--- src/rtl/seg_scan_if.sv ---
// Requester/display bundle between the scan scheduler and its surroundings.
interface seg_scan_if;
   logic        req0;
   logic [15:0] data0;
   logic        req1;
   logic [15:0] data1;
   logic        lz_en;
   logic        gnt0;
   logic        gnt1;
   logic [3:0]  nibble;
   logic [3:0]  seg_ctrl;
   logic        frame_done;

   // Requester/board side: drives requests, watches grants and display lines.
   modport master (
      output req0, data0, req1, data1, lz_en,
      input  gnt0, gnt1, nibble, seg_ctrl, frame_done
   );

   // Scheduler side.
   modport slave (
      input  req0, data0, req1, data1, lz_en,
      output gnt0, gnt1, nibble, seg_ctrl, frame_done
   );
endinterface

--- src/rtl/seg_scan_scheduler.sv ---
// Four-digit seven-segment scan controller with a frame-boundary round-robin
// arbiter between two display requesters and optional leading-zero blanking.
module seg_scan_scheduler #(
   parameter int unsigned DIV_WIDTH    = 16,
   parameter int unsigned DIV_MAX      = 49999,
   parameter int unsigned BLANK_CYCLES = 4
) (
   input logic       clk,
   input logic       reset,
   seg_scan_if.slave bus
);

   localparam int unsigned BLK_W = 8;

   typedef enum logic {
      ST_BLANK = 1'b0,
      ST_SHOW  = 1'b1
   } state_t;

   state_t               state;
   logic [1:0]           dig;
   logic [DIV_WIDTH-1:0] div_cnt;
   logic [BLK_W-1:0]     blk_cnt;
   logic [15:0]          disp_q;
   logic                 rr_ptr;

   logic        arb_c;
   logic        win0_c;
   logic        win1_c;
   logic [15:0] disp_nxt_c;
   logic        blk_end_c;
   logic        div_end_c;
   logic        lz_hide_c;
   logic [3:0]  nib_c;
   logic [3:0]  en_c;

   // Frame-gap arbitration and the display word that will be in effect after this edge.
   always_comb begin
      arb_c      = (state == ST_BLANK) && (dig == 2'd0) && (blk_cnt == '0);
      win0_c     = 1'b0;
      win1_c     = 1'b0;
      disp_nxt_c = disp_q;
      if (arb_c) begin
         if (bus.req0 && bus.req1) begin
            win0_c = ~rr_ptr;
            win1_c = rr_ptr;
         end else begin
            win0_c = bus.req0;
            win1_c = bus.req1;
         end
      end
      if (win0_c) begin
         disp_nxt_c = bus.data0;
      end else if (win1_c) begin
         disp_nxt_c = bus.data1;
      end
   end

   // Digit selection, leading-zero test and phase-end detection for the next SHOW cycle.
   always_comb begin
      blk_end_c = (blk_cnt == BLK_W'(BLANK_CYCLES - 1));
      div_end_c = (div_cnt == DIV_WIDTH'(DIV_MAX));
      nib_c     = 4'(disp_nxt_c >> {dig, 2'b00});
      en_c      = ~(4'b0001 << dig);
      lz_hide_c = 1'b0;
      if (bus.lz_en) begin
         case (dig)
            2'd1:    lz_hide_c = (disp_nxt_c[15:4]  == 12'h000);
            2'd2:    lz_hide_c = (disp_nxt_c[15:8]  == 8'h00);
            2'd3:    lz_hide_c = (disp_nxt_c[15:12] == 4'h0);
            default: lz_hide_c = 1'b0;
         endcase
      end
   end

   // Scan FSM, arbiter state and registered display outputs.
   always_ff @(posedge clk or negedge reset) begin
      if (!reset) begin
         state          <= ST_BLANK;
         dig            <= 2'd0;
         div_cnt        <= '0;
         blk_cnt        <= '0;
         disp_q         <= 16'h0000;
         rr_ptr         <= 1'b0;
         bus.seg_ctrl   <= 4'b1111;
         bus.nibble     <= 4'h0;
         bus.gnt0       <= 1'b0;
         bus.gnt1       <= 1'b0;
         bus.frame_done <= 1'b0;
      end else begin
         bus.gnt0       <= win0_c;
         bus.gnt1       <= win1_c;
         bus.frame_done <= 1'b0;
         if (win0_c || win1_c) begin
            disp_q <= disp_nxt_c;
            rr_ptr <= win0_c;
         end
         case (state)
            ST_BLANK: begin
               if (blk_end_c) begin
                  state        <= ST_SHOW;
                  blk_cnt      <= '0;
                  bus.nibble   <= nib_c;
                  bus.seg_ctrl <= lz_hide_c ? 4'b1111 : en_c;
               end else begin
                  blk_cnt <= blk_cnt + BLK_W'(1);
               end
            end
            ST_SHOW: begin
               if (div_end_c) begin
                  state          <= ST_BLANK;
                  div_cnt        <= '0;
                  dig            <= dig + 2'd1;
                  bus.seg_ctrl   <= 4'b1111;
                  bus.frame_done <= (dig == 2'd3);
               end else begin
                  div_cnt      <= div_cnt + DIV_WIDTH'(1);
                  bus.nibble   <= nib_c;
                  bus.seg_ctrl <= lz_hide_c ? 4'b1111 : en_c;
               end
            end
            default: state <= ST_BLANK;
         endcase
      end
   end

endmodule

--- src/flat_wrapper.sv ---
// flat-port wrapper written by rule: the top's interface ports become plain ports
module seg_scan_scheduler_flat 
#(
   parameter int unsigned DIV_WIDTH    = 16,
   parameter int unsigned DIV_MAX      = 49999,
   parameter int unsigned BLANK_CYCLES = 4
)
  (clk, reset, bus_req0, bus_data0, bus_req1, bus_data1, bus_lz_en, bus_gnt0, bus_gnt1, bus_nibble, bus_seg_ctrl, bus_frame_done);
  seg_scan_if bus_i ();
  input logic clk;
  input logic reset;
  input wire logic [$bits(bus_i.req0)-1:0] bus_req0;
  input wire logic [$bits(bus_i.data0)-1:0] bus_data0;
  input wire logic [$bits(bus_i.req1)-1:0] bus_req1;
  input wire logic [$bits(bus_i.data1)-1:0] bus_data1;
  input wire logic [$bits(bus_i.lz_en)-1:0] bus_lz_en;
  output wire logic [$bits(bus_i.gnt0)-1:0] bus_gnt0;
  output wire logic [$bits(bus_i.gnt1)-1:0] bus_gnt1;
  output wire logic [$bits(bus_i.nibble)-1:0] bus_nibble;
  output wire logic [$bits(bus_i.seg_ctrl)-1:0] bus_seg_ctrl;
  output wire logic [$bits(bus_i.frame_done)-1:0] bus_frame_done;
  assign bus_i.req0 = bus_req0;
  assign bus_i.data0 = bus_data0;
  assign bus_i.req1 = bus_req1;
  assign bus_i.data1 = bus_data1;
  assign bus_i.lz_en = bus_lz_en;
  assign bus_gnt0 = bus_i.gnt0;
  assign bus_gnt1 = bus_i.gnt1;
  assign bus_nibble = bus_i.nibble;
  assign bus_seg_ctrl = bus_i.seg_ctrl;
  assign bus_frame_done = bus_i.frame_done;
  seg_scan_scheduler #(.DIV_WIDTH(DIV_WIDTH), .DIV_MAX(DIV_MAX), .BLANK_CYCLES(BLANK_CYCLES)) u_core (.clk(clk), .reset(reset), .bus(bus_i));
endmodule
--- config.mk ---
export PLATFORM = asap7
export DESIGN_NAME = seg_scan_scheduler_flat
export DESIGN_NICKNAME = d
export VERILOG_FILES = /design/src/rtl/seg_scan_if.sv /design/src/rtl/seg_scan_scheduler.sv /design/src/flat_wrapper.sv
export SDC_FILE = /design/constraint.sdc
export NUM_CORES = 1
export LEC_CHECK = 0
export ABC_AREA = 1
export BUFFER_PORTS_ARGS = -buffer_cell BUFx2_ASAP7_75t_R
export CAP_MARGIN = 20
export CORE_MARGIN = 1
export CORE_UTILIZATION = 44
export CORNER = BC
export DETAILED_ROUTE_END_ITERATION = 10
export PLACE_DENSITY = 0.73
export SLEW_MARGIN = 20
export SYNTH_ARGS = -nofsm -noshare
export SYNTH_HDL_FRONTEND = slang
export SYNTH_SLANG_ARGS = --single-unit
export TNS_END_PERCENT = 1
--- constraint.sdc ---
# times in ps, capacitances in fF
create_clock -name clk -period 270 [get_ports clk]
set_input_delay 27 -clock clk [delete_from_list [all_inputs] [get_ports clk]]
set_output_delay 27 -clock clk [all_outputs]
set_load 1 [all_outputs]
--- asap7_excerpts/config.mk ---
# Excerpt of asap7/config.mk
# The design's config.mk overrides what is set with ?=.
export DONT_USE_CELLS          = *x1p*_ASAP7* *xp*_ASAP7*
export DONT_USE_CELLS          += SDF* ICG*
export MIN_ROUTING_LAYER       ?= M2
export MIN_CLK_ROUTING_LAYER   ?= M4
export MAX_ROUTING_LAYER       ?= M7
--- asap7_excerpts/tech.lef ---
# Excerpt of asap7/lef/asap7_tech_1x_201209.lef
LAYER M1
  TYPE ROUTING ;
  DIRECTION VERTICAL ;
  PITCH 0.036 ;
  WIDTH 0.018 ;
END M1
LAYER M2
  TYPE ROUTING ;
  DIRECTION HORIZONTAL ;
  WIDTH 0.018 ;
  PITCH 0.045 0.036 ;
END M2
LAYER M3
  TYPE ROUTING ;
  DIRECTION VERTICAL ;
  PITCH 0.036 ;
  WIDTH 0.018 ;
END M3
LAYER M4
  TYPE ROUTING ;
  DIRECTION HORIZONTAL ;
  PITCH 0.048 ;
  WIDTH 0.024 ;
END M4
LAYER M5
  TYPE ROUTING ;
  DIRECTION VERTICAL ;
  PITCH 0.048 ;
  WIDTH 0.024 ;
END M5
LAYER M6
  TYPE ROUTING ;
  DIRECTION HORIZONTAL ;
  PITCH 0.064 ;
  WIDTH 0.032 ;
END M6
LAYER M7
  TYPE ROUTING ;
  DIRECTION VERTICAL ;
  PITCH 0.064 ;
  WIDTH 0.032 ;
  TYPE ROUTING ;
  DIRECTION VERTICAL ;
END M7
# Excerpt of asap7/lef/asap7sc7p5t_28_R_1x_220121a.lef
SITE asap7sc7p5t
  CLASS CORE ;
  SIZE 0.054 BY 0.270 ;
END asap7sc7p5t
--- asap7_excerpts/setRC.tcl ---
# Excerpt of asap7/setRC.tcl
# kohm/um and fF/um, for estimates until the routed wires are extracted.
set_layer_rc -layer M2 -resistance 4.62311E-02 -capacitance 1.84542E-01
set_layer_rc -layer M3 -resistance 3.63251E-02 -capacitance 1.53955E-01
set_layer_rc -layer M4 -resistance 2.03083E-02 -capacitance 1.89434E-01
set_layer_rc -layer M5 -resistance 1.93005E-02 -capacitance 1.71593E-01
set_layer_rc -layer M6 -resistance 1.18619E-02 -capacitance 1.76146E-01
set_layer_rc -layer M7 -resistance 1.25311E-02 -capacitance 1.47030E-01
set_wire_rc -signal -resistance 3.23151E-02 -capacitance 1.73323E-01
set_wire_rc -clock -resistance 5.13971E-02 -capacitance 1.44549E-01
--- asap7_excerpts/cells.lib ---
/* Excerpt of the cell library that the flow read, with its values unchanged. Cells: for some kinds
   of gate, the type with the most total area after synthesis of the first run. Some cells of the
   worst setup path after synthesis of the first run are included. Some of that path's arcs have
   their delay table, with only the index points near the path's slews and loads. Where several
   tables fit an arc's edges, the slowest sets its delay; tables that set no delay on this path are
   left out. The other tables are samples, cut to their first index points. Units and nominal
   conditions, the same in each file, are given once. Other cells, attributes and tables are
   omitted. */
/* asap7/lib/NLDM/asap7sc7p5t_AO_RVT_FF_nldm_211120.lib.gz */
library (asap7sc7p5t_AO_RVT_FF_nldm_211120) {
  delay_model : table_lookup;
  capacitive_load_unit (1,ff);
  leakage_power_unit : "1pW";
  time_unit : "1ps";
  voltage_unit : "1V";
  nom_temperature : 0;
  nom_voltage : 0.77;
  operating_conditions (PVT_0P77V_0C) {
    process : 1;
    temperature : 0;
    voltage : 0.77;
  }
  lu_table_template (delay_template_7x7_x1) {
    variable_1 : input_net_transition;
    variable_2 : total_output_net_capacitance;
  }
  cell (AO22x1_ASAP7_75t_R) {
    area : 0.13122;
    pin (Y) {
      direction : output;
      function : "(A1 * A2) + (B1 * B2)";
      timing () {
        related_pin : "A1";
        timing_sense : positive_unate;
        timing_type : combinational;
        when : "(A2 * !B1 * B2)";
        cell_fall (delay_template_7x7_x1) {
          index_1 ("5, 10, 20");
          index_2 ("0.72, 1.44");
          values ( \
            "18.2264, 20.5932", \
            "19.461, 21.8363", \
            "21.8103, 24.1771" \
          );
        }
      }
    }
    pin (A1) {
      direction : input;
      capacitance : 0.415121;
    }
    pin (A2) {
      direction : input;
      capacitance : 0.451093;
    }
    pin (B1) {
      direction : input;
      capacitance : 0.439486;
    }
    pin (B2) {
      direction : input;
      capacitance : 0.466129;
    }
  }
}
/* asap7/lib/NLDM/asap7sc7p5t_INVBUF_RVT_FF_nldm_220122.lib.gz */
library (asap7sc7p5t_INVBUF_RVT_FF_nldm_211120) {
  cell (INVx1_ASAP7_75t_R) {
    area : 0.04374;
    leakage_power () {
      value : 32.6162;
    }
    pin (Y) {
      direction : output;
      function : "!A";
    }
    pin (A) {
      direction : input;
      capacitance : 0.683716;
    }
  }
}
/* asap7/lib/NLDM/asap7sc7p5t_OA_RVT_FF_nldm_211120.lib.gz */
library (asap7sc7p5t_OA_RVT_FF_nldm_211120) {
  lu_table_template (delay_template_7x7_x1) {
    variable_1 : input_net_transition;
    variable_2 : total_output_net_capacitance;
  }
  cell (OAI21x1_ASAP7_75t_R) {
    area : 0.11664;
    pin (Y) {
      direction : output;
      function : "(!A1 * !A2) + (!B)";
      timing () {
        related_pin : "A2";
        timing_sense : negative_unate;
        timing_type : combinational;
        cell_rise (delay_template_7x7_x1) {
          index_1 ("10, 20");
          index_2 ("1.44, 2.88");
          values ( \
            "10.7015, 14.4116", \
            "12.7978, 16.8088" \
          );
        }
      }
    }
    pin (A1) {
      direction : input;
      capacitance : 1.23921;
    }
    pin (A2) {
      direction : input;
      capacitance : 1.07892;
    }
    pin (B) {
      direction : input;
      capacitance : 1.37889;
    }
  }
}
/* asap7/lib/NLDM/asap7sc7p5t_SIMPLE_RVT_FF_nldm_211120.lib.gz */
library (asap7sc7p5t_SIMPLE_RVT_FF_nldm_250407) {
  lu_table_template (delay_template_7x7) {
    variable_1 : input_net_transition;
    variable_2 : total_output_net_capacitance;
  }
  cell (NAND2x1_ASAP7_75t_R) {
    area : 0.08748;
    cell_leakage_power : 73.0228;
    leakage_power () {
      value : 73.0228;
    }
    pin (Y) {
      direction : output;
      function : "(!A) + (!B)";
      timing () {
        related_pin : "A";
        timing_sense : negative_unate;
        timing_type : combinational;
        cell_fall (delay_template_7x7) {
          index_1 ("5, 10, 20");
          index_2 ("1.44, 2.88, 5.76");
          values ( \
            "7.16922, 10.1039, 15.9125", \
            "8.19198, 11.166, 17.006", \
            "9.55224, 12.9468, 19.0134" \
          );
        }
      }
    }
    pin (A) {
      direction : input;
      capacitance : 1.07898;
    }
    pin (B) {
      direction : input;
      capacitance : 1.08055;
    }
  }
  cell (NOR2x1_ASAP7_75t_R) {
    area : 0.08748;
    cell_leakage_power : 45.8729;
    leakage_power () {
      value : 45.8729;
    }
    pin (Y) {
      direction : output;
      function : "(!A * !B)";
    }
    pin (A) {
      direction : input;
      capacitance : 1.08944;
    }
    pin (B) {
      direction : input;
      capacitance : 1.10419;
    }
  }
  cell (NOR2x2_ASAP7_75t_R) {
    area : 0.1458;
    pin (Y) {
      direction : output;
      function : "(!A * !B)";
      timing () {
        related_pin : "B";
        timing_sense : negative_unate;
        timing_type : combinational;
        cell_fall (delay_template_7x7) {
          index_1 ("5, 10, 20, 40");
          index_2 ("1.44, 2.88, 5.76");
          values ( \
            "5.86813, 7.70801, 11.1926", \
            "7.20706, 9.18673, 12.7118", \
            "8.93499, 11.553, 15.7468", \
            "11.2469, 14.6501, 20.1329" \
          );
        }
      }
    }
    pin (A) {
      direction : input;
      capacitance : 2.10831;
    }
    pin (B) {
      direction : input;
      capacitance : 2.22658;
    }
  }
}
/* asap7/lib/NLDM/asap7sc7p5t_SEQ_RVT_FF_nldm_220123.lib */
library (asap7sc7p5t_SEQ_RVT_FF_nldm_220123) {
  lu_table_template (delay_template_7x7) {
    variable_1 : input_net_transition;
    variable_2 : total_output_net_capacitance;
  }
  power_lut_template (passive_power_template_7x1) {
    variable_1 : input_transition_time;
  }
  cell (DFFASRHQNx1_ASAP7_75t_R) {
    area : 0.37908;
    leakage_power () {
      value : 190.671;
    }
    pin (QN) {
      direction : output;
      function : "IQN";
      timing () {
        related_pin : "CLK";
        timing_sense : non_unate;
        timing_type : rising_edge;
        cell_fall (delay_template_7x7) {
          index_1 ("5, 10");
          index_2 ("2.88, 5.76, 11.52");
          values ( \
            "46.7566, 56.3899, 71.9257", \
            "48.2945, 57.9249, 73.4601" \
          );
        }
      }
    }
    pin (CLK) {
      direction : input;
      capacitance : 0.503152;
      internal_power () {
        when : "(!D * !RESETN * !SETN * !QN)";
        rise_power (passive_power_template_7x1) {
          index_1 ("5, 10");
          values ( \
            "0.3345, 0.32966" \
          );
        }
      }
    }
    pin (D) {
      direction : input;
      capacitance : 0.623429;
    }
    pin (RESETN) {
      direction : input;
      capacitance : 0.802909;
    }
    pin (SETN) {
      direction : input;
      capacitance : 1.16446;
    }
    ff (IQN,IQNN) {
      clear : "!SETN";
      clocked_on : "CLK";
      next_state : "!D";
      preset : "!RESETN";
    }
  }
}
== The excerpt's cells in the synthesized netlist of the first run ==
{| class="wikitable"
|+ Instances and area
! cell !! count !! area (um^2)
|-
| DFFASRHQNx1 || 55 || 20.849
|-
| NOR2x1 || 48 || 4.199
|-
| NAND2x1 || 36 || 3.149
|-
| INVx1 || 68 || 2.974
|-
| NOR2x2 || 4 || 0.583
|-
| OAI21x1 || 5 || 0.583
|-
| AO22x1 || 2 || 0.262
|-
| other types (26) || 130 || 15.892
|-
| total || 348 || 48.493
|}

== Worst setup path after synthesis of the first run, arc by arc ==
No wires, ideal clock.

* Path kind: reg-to-reg
* Clock arrival at the launching flip-flop: 0.0 ps

{| class="wikitable"
|+ Arcs
! cell !! arc !! edges !! input transition (ps) !! fanout !! load (fF) !! arc delay (ps)
|-
| DFFASRHQNx1 || CLK to QN || rise to fall || 0.0 || 5 || 5.47 || 53.9
|-
| NAND2x2 || A to Y || fall to rise || 39.1 || 1 || 2.23 || 17.9
|-
| NOR2x2 || B to Y || rise to fall || 19.2 || 2 || 4.95 || 14.4
|-
| NAND3x2 || B to Y || fall to rise || 17.7 || 5 || 8.46 || 23.5
|-
| NOR2x2 || B to Y || rise to fall || 38.5 || 2 || 1.77 || 11.8
|-
| BUFx3 || A to Y || fall to fall || 14.6 || 10 || 6.38 || 20.1
|-
| AO22x1 || A1 to Y || fall to fall || 13.9 || 1 || 1.10 || 21.6
|-
| NOR2x1 || B to Y || fall to rise || 10.3 || 3 || 2.84 || 13.2
|-
| NAND2x1 || B to Y || rise to fall || 20.7 || 1 || 1.08 || 8.8
|-
| OAI21x1 || A2 to Y || fall to rise || 11.3 || 2 || 2.16 || 12.8
|-
| NAND2x1 || A to Y || rise to fall || 19.0 || 2 || 2.18 || 11.1
|-
| AOI21x1 || A2 to Y || fall to rise || 14.0 || 1 || 0.62 || 9.2
|}

* Arrival time: 218.4 ps
* Data required time: 255.0 ps
* Slack: 36.6 ps

==> impl_metrics.toml, run 1 <==
[timing]
rsz0062_at_grt = "false"
setup_viol = 0
fin_skew_ps = 5.11
fmax_ghz = 3.89
min_period_ps = 257
max_slew.worst_pin.slew_ps = 147
slew_viol_final = 0
period_share_pct = 95.3
final_hold_viol_count = 0
tns_ps = 0
whs_ps = 2.50
maxSlewHeadroom_pct = 54.0

[clocking]
clock-root-buffer = "BUFx2"
cts_sinks = 55
cts.clk_slew.worst_paths_ps = 42
cts_tree = "built"
clkLatencyLatePin_ps = 46
cts_buffer_depth = 2
numCtsBuffers = 5
h-tree-depth = 2

[floorplanning]
start_util_pct = 45.4
coreArea_um2 = 107
die_x_um = 12.5
die_h_um = 12.5
rows = 38
design.portCount = 48
design.die.area_um2 = 156

[job]
cap_viol_max_count = 0

[detailed_routing]
routedWlPerCell_um = 1.53
drt-pass1-iter-count = 2
drt-initial-drc-count = 38
vias = 3123
ant_nets = 0
post-route-drc-count = 0
routed_via_density = 5.78
wirelength_um = 825

[synthesis]
syn_area_per_cell_um2 = 0.139
synth_area_leaders = "DFFASRHQNx1 (43%), NOR2x1 (8.7%), NAND2x1 (6.5%)"
ys_ff_latch = 55
yosysTopAreaCell = "DFFASRHQNx1"
yosys_warnings = 1
synth_top_cell_area_share_pct = 43.0
synthCells = 348
ys_async_sr_fraction_pct = 100
yosysSeqAreaShare_pct = 43.0
syn_area_um2 = 48.5
yosysUniqueCellTypes = 33
synth-main-ff-cell = "DFFASRHQNx1"

[power_and_ir_drop]
totalPowerFinal_mw = 0.464
power_density_nw_per_um2 = 8030
p_leak_nw = 28.3
vdd_drop_max_uv = 3180

[setup_path]
cp_data_arrival_time_ps = 288
crit_path_end = "u_core.bus.seg_ctrl[2]"
reg2reg_depth = 12
r2r_start = "u_core.blk_cnt[1]"
ff2ff_setup_slack_ps = 13
path_max_fanout = 11
endpoint_kind = "flip-flop"
critical_path.cell_chain = "INVx1 > NOR2x1 > NAND3x2 > BUFx3 > NOR3x1 > NOR2x1 > NAND2x2 > NOR2x1 > NAND3x1 > NOR2x1 > NAND2x1 > AOI21x1"
worstPathBufferInverterCount = 2
cp-startpoint = "u_core.blk_cnt[1]"
crit_top_cell = "NOR2x1"
critPathMaxStageDelay_ps = 56
start_kind = "flip-flop"
path_depth = 12
crit_family = "simple AND/OR/NAND/NOR gates"
slowest_stage = "DFFASRHQNx1"
path_class = "reg2reg"
r2r-end = "u_core.bus.seg_ctrl[2]"
required_ps = 301

[layout]
drive_gt1_share_pct = 26.3
finalNonFillerCells = 540
multi_input_area_um2 = 23.3
fin_nets = 500
n_fill_cell = 561
final_common_cell = "INVx1"
final-seq-area_um2 = 20.8
num_antenna_cells = 0
layout_common_cells = "INVx1 (68), BUFx2 (63), DFFASRHQNx1 (55), TIEHIx1 (55), NOR2x1 (48)"
synthToLayoutAreaGrowth_pct = 19.2

[global_routing]
grt_pass1_wl_mm = 1.36
grt_pass1_vias = 2976
grt_start_max_net_pins = 41
track_usage_pct = 6.74
overflow = 0

[placement]
portBuffers = 47
dp_hpwl_um = 657
gp_congestion = 0.531
place_inst = 521

[worst_hold_path]
hold_path.class = "in2reg"

[outcome]
status = "completed"
==> final cells by class <==
cell class	instances	share of cell area [%]
clock buffer	5	0.631
tie	55	4.16
tap	76	3.83
clock inverter	3	0.958
timing repair buffer	66	8.52
sequential	55	36.1
inverter	71	5.45
multi-input combinational	209	40.4
==> registers in the layout, indices dropped and copies added, names as in the netlist <==
register and flops:
u_core.dig 2, u_core.rr_ptr 1, u_core.bus.nibble 4, u_core.bus.frame_done 1, u_core.div_cnt 16, u_core.blk_cnt 8, u_core.bus.seg_ctrl 4, u_core.disp_q 16
u_core.bus.gnt0 1, u_core.bus.gnt1 1, u_core.state 1
==> tightest hold or removal path, cell delays in order <==
cell and delay, ps:
BUFx2 10, INVx1 5, NOR2x1 8, NOR2x1 8, NAND2x2 8
==> worst min path at each step <==
stage	start	endpoint	slack [ps]	depth (start not counted)
5_1_grt	bus_data1[4]	u_core.disp_q[4]	2	4
3_3_place_gp	u_core.div_cnt[9]	u_core.div_cnt[9]	40	1
2_1_floorplan	reset	u_core.bus.seg_ctrl[0]	1	0
4_1_cts	bus_data1[9]	u_core.disp_q[9]	3	5
3_5_place_dp	u_core.bus.seg_ctrl[0]	u_core.bus.seg_ctrl[0]	40	1
6_report	bus_data1[9]	u_core.disp_q[9]	2	5
==> through the flow <==
stage	utilization, %	area (µm²)	setup slack (ps)
after floorplan	-	50.9	36.6
after global placement	52.5	56.1	26.4
after detailed placement	52.5	56.1	22.4
after CTS	54.1	57.8	15.2
after global routing	54.1	57.8	6.82
final	54.1	57.8	12.7
==> cell families (layout without fill, tap and decap cells) <==
group | after synthesis | after routing | synth area share, %
AO/OA/AOI/OAI | 47 | 47 | 11.2
XOR/XNOR | 16 | 16 | 5.29
buffers and inverters | 83 | 145 | 8.78
flip-flops | 55 | 55 | 43.0
other | 1 | 55 | 0.0902
AND/OR/NAND/NOR | 146 | 146 | 31.7
==> power by group <==
part / total, mW / switching, mW / internal, mW
logic: 0.0858 / 0.0515 / 0.0343
clock network: 0.150 / 0.111 / 0.0384
registers: 0.229 / 0.00456 / 0.224
total: 0.464 / 0.167 / 0.297
==> synth_stat cells (3+ instances only) <==
master and count:
INVx1 68, DFFASRHQNx1 55, NOR2x1 48, NAND2x1 36, AOI21x1 17, XOR2x2 14
NOR3x1 13, AND3x1 12, AO21x1 10, NAND2x2 9, AND2x2 7, AND4x1 7
BUFx2 6, OAI21x1 5, AO221x1 4, NAND3x1 4, NOR2x2 4, OA21x2 4
BUFx3 3, INVx2 3
==> metal layers <==
| layer | vias up | global-route usage [%] | routed length [µm] |
|---|---|---|---|
| M1 | 1248 | - | - |
| M2 | 1711 | 15.1 | 307 |
| M3 | 135 | 14.6 | 432 |
| M4 | 29 | 1.75 | 65 |
| M5 | 0 | 1.19 | 19 |
| M6 | 0 | 0 | 0 |
| M7 | - | 0 | 0 |
==> repair_timing <==
action	in CTS	in global routing
setup buffers	0	0
hold buffers	11	0
endpoints found under the hold margin	6	0
gates resized for setup	0	0
(Power assumes the default switching activity.)
==> run 2, diff against run 1 <==
CORE_UTILIZATION = 50   (was 44)
PLACE_DENSITY = 0.8   (was 0.73)
==> impl_metrics.toml, run 2 (synthesis results as in run 1) <==
[setup_path]
crit_path_end = "u_core.bus.seg_ctrl[2]"
r2r_start = "u_core.blk_cnt[1]"
endpoint_kind = "flip-flop"
required_ps = 301
start_kind = "flip-flop"
cp_data_arrival_time_ps = 288
reg2reg_depth = 12
cp-startpoint = "u_core.blk_cnt[1]"
r2r-end = "u_core.bus.seg_ctrl[2]"
ff2ff_setup_slack_ps = 13
path_class = "reg2reg"
path_max_fanout = 11

[timing]
period_share_pct = 95.3
slew_viol_final = 0
rsz0062_at_grt = "false"
whs_ps = 3.89
final_hold_viol_count = 0
setup_viol = 0
maxSlewHeadroom_pct = 54.8
fin_skew_ps = 4.85
tns_ps = 0
setup_slack_ps = 12.8
min_period_ps = 257
max_slew.worst_pin.slew_ps = 145
fmax_ghz = 3.89

[floorplanning]
coreArea_um2 = 95.0
die_h_um = 11.8
rows = 36
design.portCount = 48
die_x_um = 11.8
start_util_pct = 51.0
design.die.area_um2 = 140

[layout]
layout_common_cells = "INVx1 (68), BUFx2 (63), DFFASRHQNx1 (55), TIEHIx1 (55), NOR2x1 (48)"
drive_gt1_share_pct = 26.1
synthToLayoutAreaGrowth_pct = 18.6
fin_area_um2 = 57.5
finalNonFillerCells = 535
num_antenna_cells = 0
reg_top3 = "u_core.disp_q x16, u_core.div_cnt x16, u_core.blk_cnt x8"
fin_nets = 499
final_common_cell = "INVx1"
fin_util_pct = 60.6

[clocking]
cts_sinks = 55
numCtsBuffers = 5
h-tree-depth = 2
cts.clk_slew.worst_paths_ps = 40
cts_buffer_depth = 2
clkLatencyLatePin_ps = 46
cts_setup_buffers = 0
cts_tree = "built"
clock-root-buffer = "BUFx2"

[placement]
portBuffers = 47
place_inst = 516
place_ws_ps = 21.4
gp_congestion = 0.562
placed_cell_area_um2 = 55.9
dp_hpwl_um = 664

[detailed_routing]
wirelength_um = 843
drt-pass1-iter-count = 2
routed_via_density = 5.93
vias = 3172
ant_nets = 0
post-route-drc-count = 0
drt-initial-drc-count = 90
routedWlPerCell_um = 1.58

[global_routing]
grt_pass1_vias = 3126
grt_start_max_net_pins = 40
overflow = 0
grt_pass1_wl_mm = 1.41
track_usage_pct = 7.73

[power_and_ir_drop]
vdd_drop_max_uv = 3600
p_leak_nw = 28.1
power_density_nw_per_um2 = 7930
totalPowerFinal_mw = 0.456

[outcome]
status = "completed"

[worst_hold_path]
hold_path.class = "in2reg"

[job]
cap_viol_max_count = 0
## run 2: cell types whose count changed in the layout (fill, tap and decap cells not counted)
cell	before	now
INVx5	2	0
BUFx3	8	7
CKINVDCx5p33	0	1
CKINVDCx6p67	1	0
INVx3	0	1
INVx4	0	1
## run 2: layout make-up
cell class,count,area (µm²)
Tie cell,55,2.41
Multi-Input combinational cell,209,23.3
Timing Repair Buffer,65,4.84
Inverter,71,3.15
Sequential cell,55,20.8
Fill cell,526,37.5
Clock buffer,5,0.365
Tap cell,72,2.10
Clock inverter,3,0.481
## run 2: worst min path at each step
stage	start	endpoint	slack (ps)	cells past startpoint
after floorplan	reset	u_core.bus.seg_ctrl[0]	1	0
after global placement	u_core.bus.seg_ctrl[0]	u_core.bus.seg_ctrl[0]	40	1
after detailed placement	u_core.bus.seg_ctrl[0]	u_core.bus.seg_ctrl[0]	40	1
after CTS	bus_data1[4]	u_core.disp_q[4]	3	4
after global routing	bus_data1[4]	u_core.disp_q[4]	2	4
final	bus_data1[4]	u_core.disp_q[4]	4	4
## run 2: report_power, final
part	total [mW]	switching (mW)	leakage, nW	internal (mW)
Clock	0.141	0.106	0.426	0.0349
Sequential	0.229	0.00462	6.09	0.224
Combinational	0.0864	0.0521	21.5	0.0343
Total	0.456	0.163	28.1	0.293
## run 2: worst max-delay path, stage by stage (launching register included)
cell         delay [ps]
DFFASRHQNx1          56
INVx1                12
NOR2x1               19
NAND3x2              26
BUFx3                32
NOR3x1               15
NOR2x1               16
NAND2x2              10
NOR2x1               11
NAND3x1              10
NOR2x1               10
NAND2x1              11
AOI21x1              10
## run 2: what timing repair did
| item | CTS | global route |
|---|---|---|
| hold buffers | 11 | 0 |
| gates resized for setup | 0 | 0 |
| endpoints found under the hold margin | 6 | 0 |
## run 2: metal layers
metal,up-vias,routed length [µm],global-route usage (%)
M2,1731,306,16.5
M1,1246,-,-
M3,166,446,17.2
M4,29,67,1.89
M5,0,24,1.87
M7,-,0,0
M6,0,0,0
==> run 3, diff against run 2 <==
CORE_ASPECT_RATIO = 1.2   (was default)
clock period = 245 ps   (was 270 ps; I/O delays follow)
==> impl_metrics.toml, run 3 (synthesis results as in run 1) <==
[outcome]
status = "completed"

[clocking]
cts_buffer_depth = 2
cts_tree = "built"
clock-root-buffer = "BUFx2"
numCtsBuffers = 5
cts_sinks = 55
cts.clk_slew.worst_paths_ps = 39
clkLatencyLatePin_ps = 45
h-tree-depth = 2

[setup_path]
path_max_fanout = 6
start_kind = "flip-flop"
worstPathBufferInverterCount = 0
cp-startpoint = "u_core.dig[1]"
slowest_stage = "DFFASRHQNx1"
critical_path.cell_chain = "NAND2x2 > NOR2x2 > NAND3x2 > NOR2x2 > AO22x1 > NOR2x1 > NAND2x1 > OAI21x1 > NAND2x1 > AOI21x1"
r2r_start = "u_core.dig[1]"
endpoint_kind = "flip-flop"
required_ps = 277
critPathMaxStageDelay_ps = 55
path_class = "reg2reg"
crit_family = "simple AND/OR/NAND/NOR gates"
cp_data_arrival_time_ps = 270

[timing]
period_share_pct = 96.9
slew_viol_final = 0
setup_viol = 0
final_hold_viol_count = 0
max_slew.worst_pin.slew_ps = 141
tns_ps = 0
maxSlewHeadroom_pct = 55.8
min_period_ps = 237
fin_skew_ps = 4.78
fmax_ghz = 4.21

[detailed_routing]
vias = 3241
drt-initial-drc-count = 43
wirelength_um = 878
route.m4.wl_um = 67
wl_m3_um = 474
top_layer_used = "M5"
m2_length_um = 305
post-route-drc-count = 0
routedWlPerCell_um = 1.58
drt-pass1-iter-count = 4
routed_via_density = 5.83
ant_nets = 0

[global_routing]
grt_pass1_vias = 3135
grt_start_max_net_pins = 39
grt_pass1_wl_mm = 1.39
track_usage_pct = 7.57
overflow = 0

[worst_hold_path]
hold_path.class = "in2reg"
hp-start = "bus_data0[4]"

[floorplanning]
design.portCount = 48
die_h_um = 12.8
design.die.area_um2 = 141
start_util_pct = 51.4
rows = 39
die_x_um = 11.0
coreArea_um2 = 94.4

[power_and_ir_drop]
power_density_nw_per_um2 = 8570
vdd_drop_max_uv = 3320
p_leak_nw = 30.1

[layout]
final_common_cell = "INVx1"
reg_top3 = "u_core.disp_q x16, u_core.div_cnt x16, u_core.blk_cnt x8"
n_fill_cell = 493
drive_gt1_share_pct = 28.2
layout_common_cells = "INVx1 (67), BUFx2 (64), DFFASRHQNx1 (55), TIEHIx1 (55), NOR2x1 (49)"
synthToLayoutAreaGrowth_pct = 21.7
num_antenna_cells = 0
fin_util_pct = 62.5
fin_nets = 514

[placement]
portBuffers = 47
gp_congestion = 0.566
dp_hpwl_um = 662

[job]
cap_viol_max_count = 0
==> run 3: final timing paths <==
path,end,slack (ps),cells past startpoint
worst max-delay path,u_core.bus.seg_ctrl[1],8,10
worst min-delay path,u_core.disp_q[4],3,4
worst max register to register,u_core.bus.seg_ctrl[1],8,10
worst min register to register,u_core.bus.seg_ctrl[0],40,1
max in group asynchronous,u_core.bus.nibble[0],173,3
min in group asynchronous,u_core.disp_q[10],7,2
==> run 3: layout make-up <==
| type | count | area, µm² | share of cell area [%] |
|---|---|---|---|
| clock inverters | 3 | 0.277 | 0.469 |
| inverters | 71 | 3.16 | 5.36 |
| well taps | 78 | 2.27 | 3.85 |
| multi-input cells | 212 | 23.7 | 40.1 |
| repair buffers | 77 | 5.99 | 10.2 |
| flip-flops and latches | 55 | 20.8 | 35.3 |
| clock buffers | 5 | 0.365 | 0.618 |
| tie cells | 55 | 2.41 | 4.08 |
==> run 3: metrics by stage <==
step	instances	instance area, µm²	worst slack, ps	hold slack, ps	power, mW
final	556	59.0	7.55	3.16	0.506
after global routing	556	59.0	-0.499	0.356	0.523
after CTS	549	58.3	3.40	0.377	0.507
after detailed placement	530	56.8	10.4	40.5	0.349
after global placement	530	56.8	15.0	40.1	0.348
after floorplan	402	50.9	11.6	-1.29	0.323
==> run 3: worst min-delay path: stages <==
cell and delay, ps:
BUFx2 10, AO22x1 14, NOR2x1 9, INVx1 6
==> run 3: per-layer routing <==
layer / vias up / track usage, %
M7: - / 0
M6: 0 / 0
M3: 167 / 16.8
M1: 1280 / -
M5: 0 / 2.53
M4: 33 / 1.93
M2: 1761 / 15.6
==> run 3: what timing repair did <==
| action | in CTS | in global routing |
|---|---|---|
| hold endpoints to repair | 14 | 1 |
| resized for setup | 0 | 5 |
| hold buffers | 11 | 1 |
| endpoints found under the setup margin | 0 | 3 |
| setup buffers | 0 | 2 |
==> run 3: report_power, final <==
part | leakage, nW | internal [mW] | switching, mW
clock network | 0.429 | 0.0388 | 0.117
logic | 23.6 | 0.0392 | 0.0590
registers | 6.09 | 0.247 | 0.00522
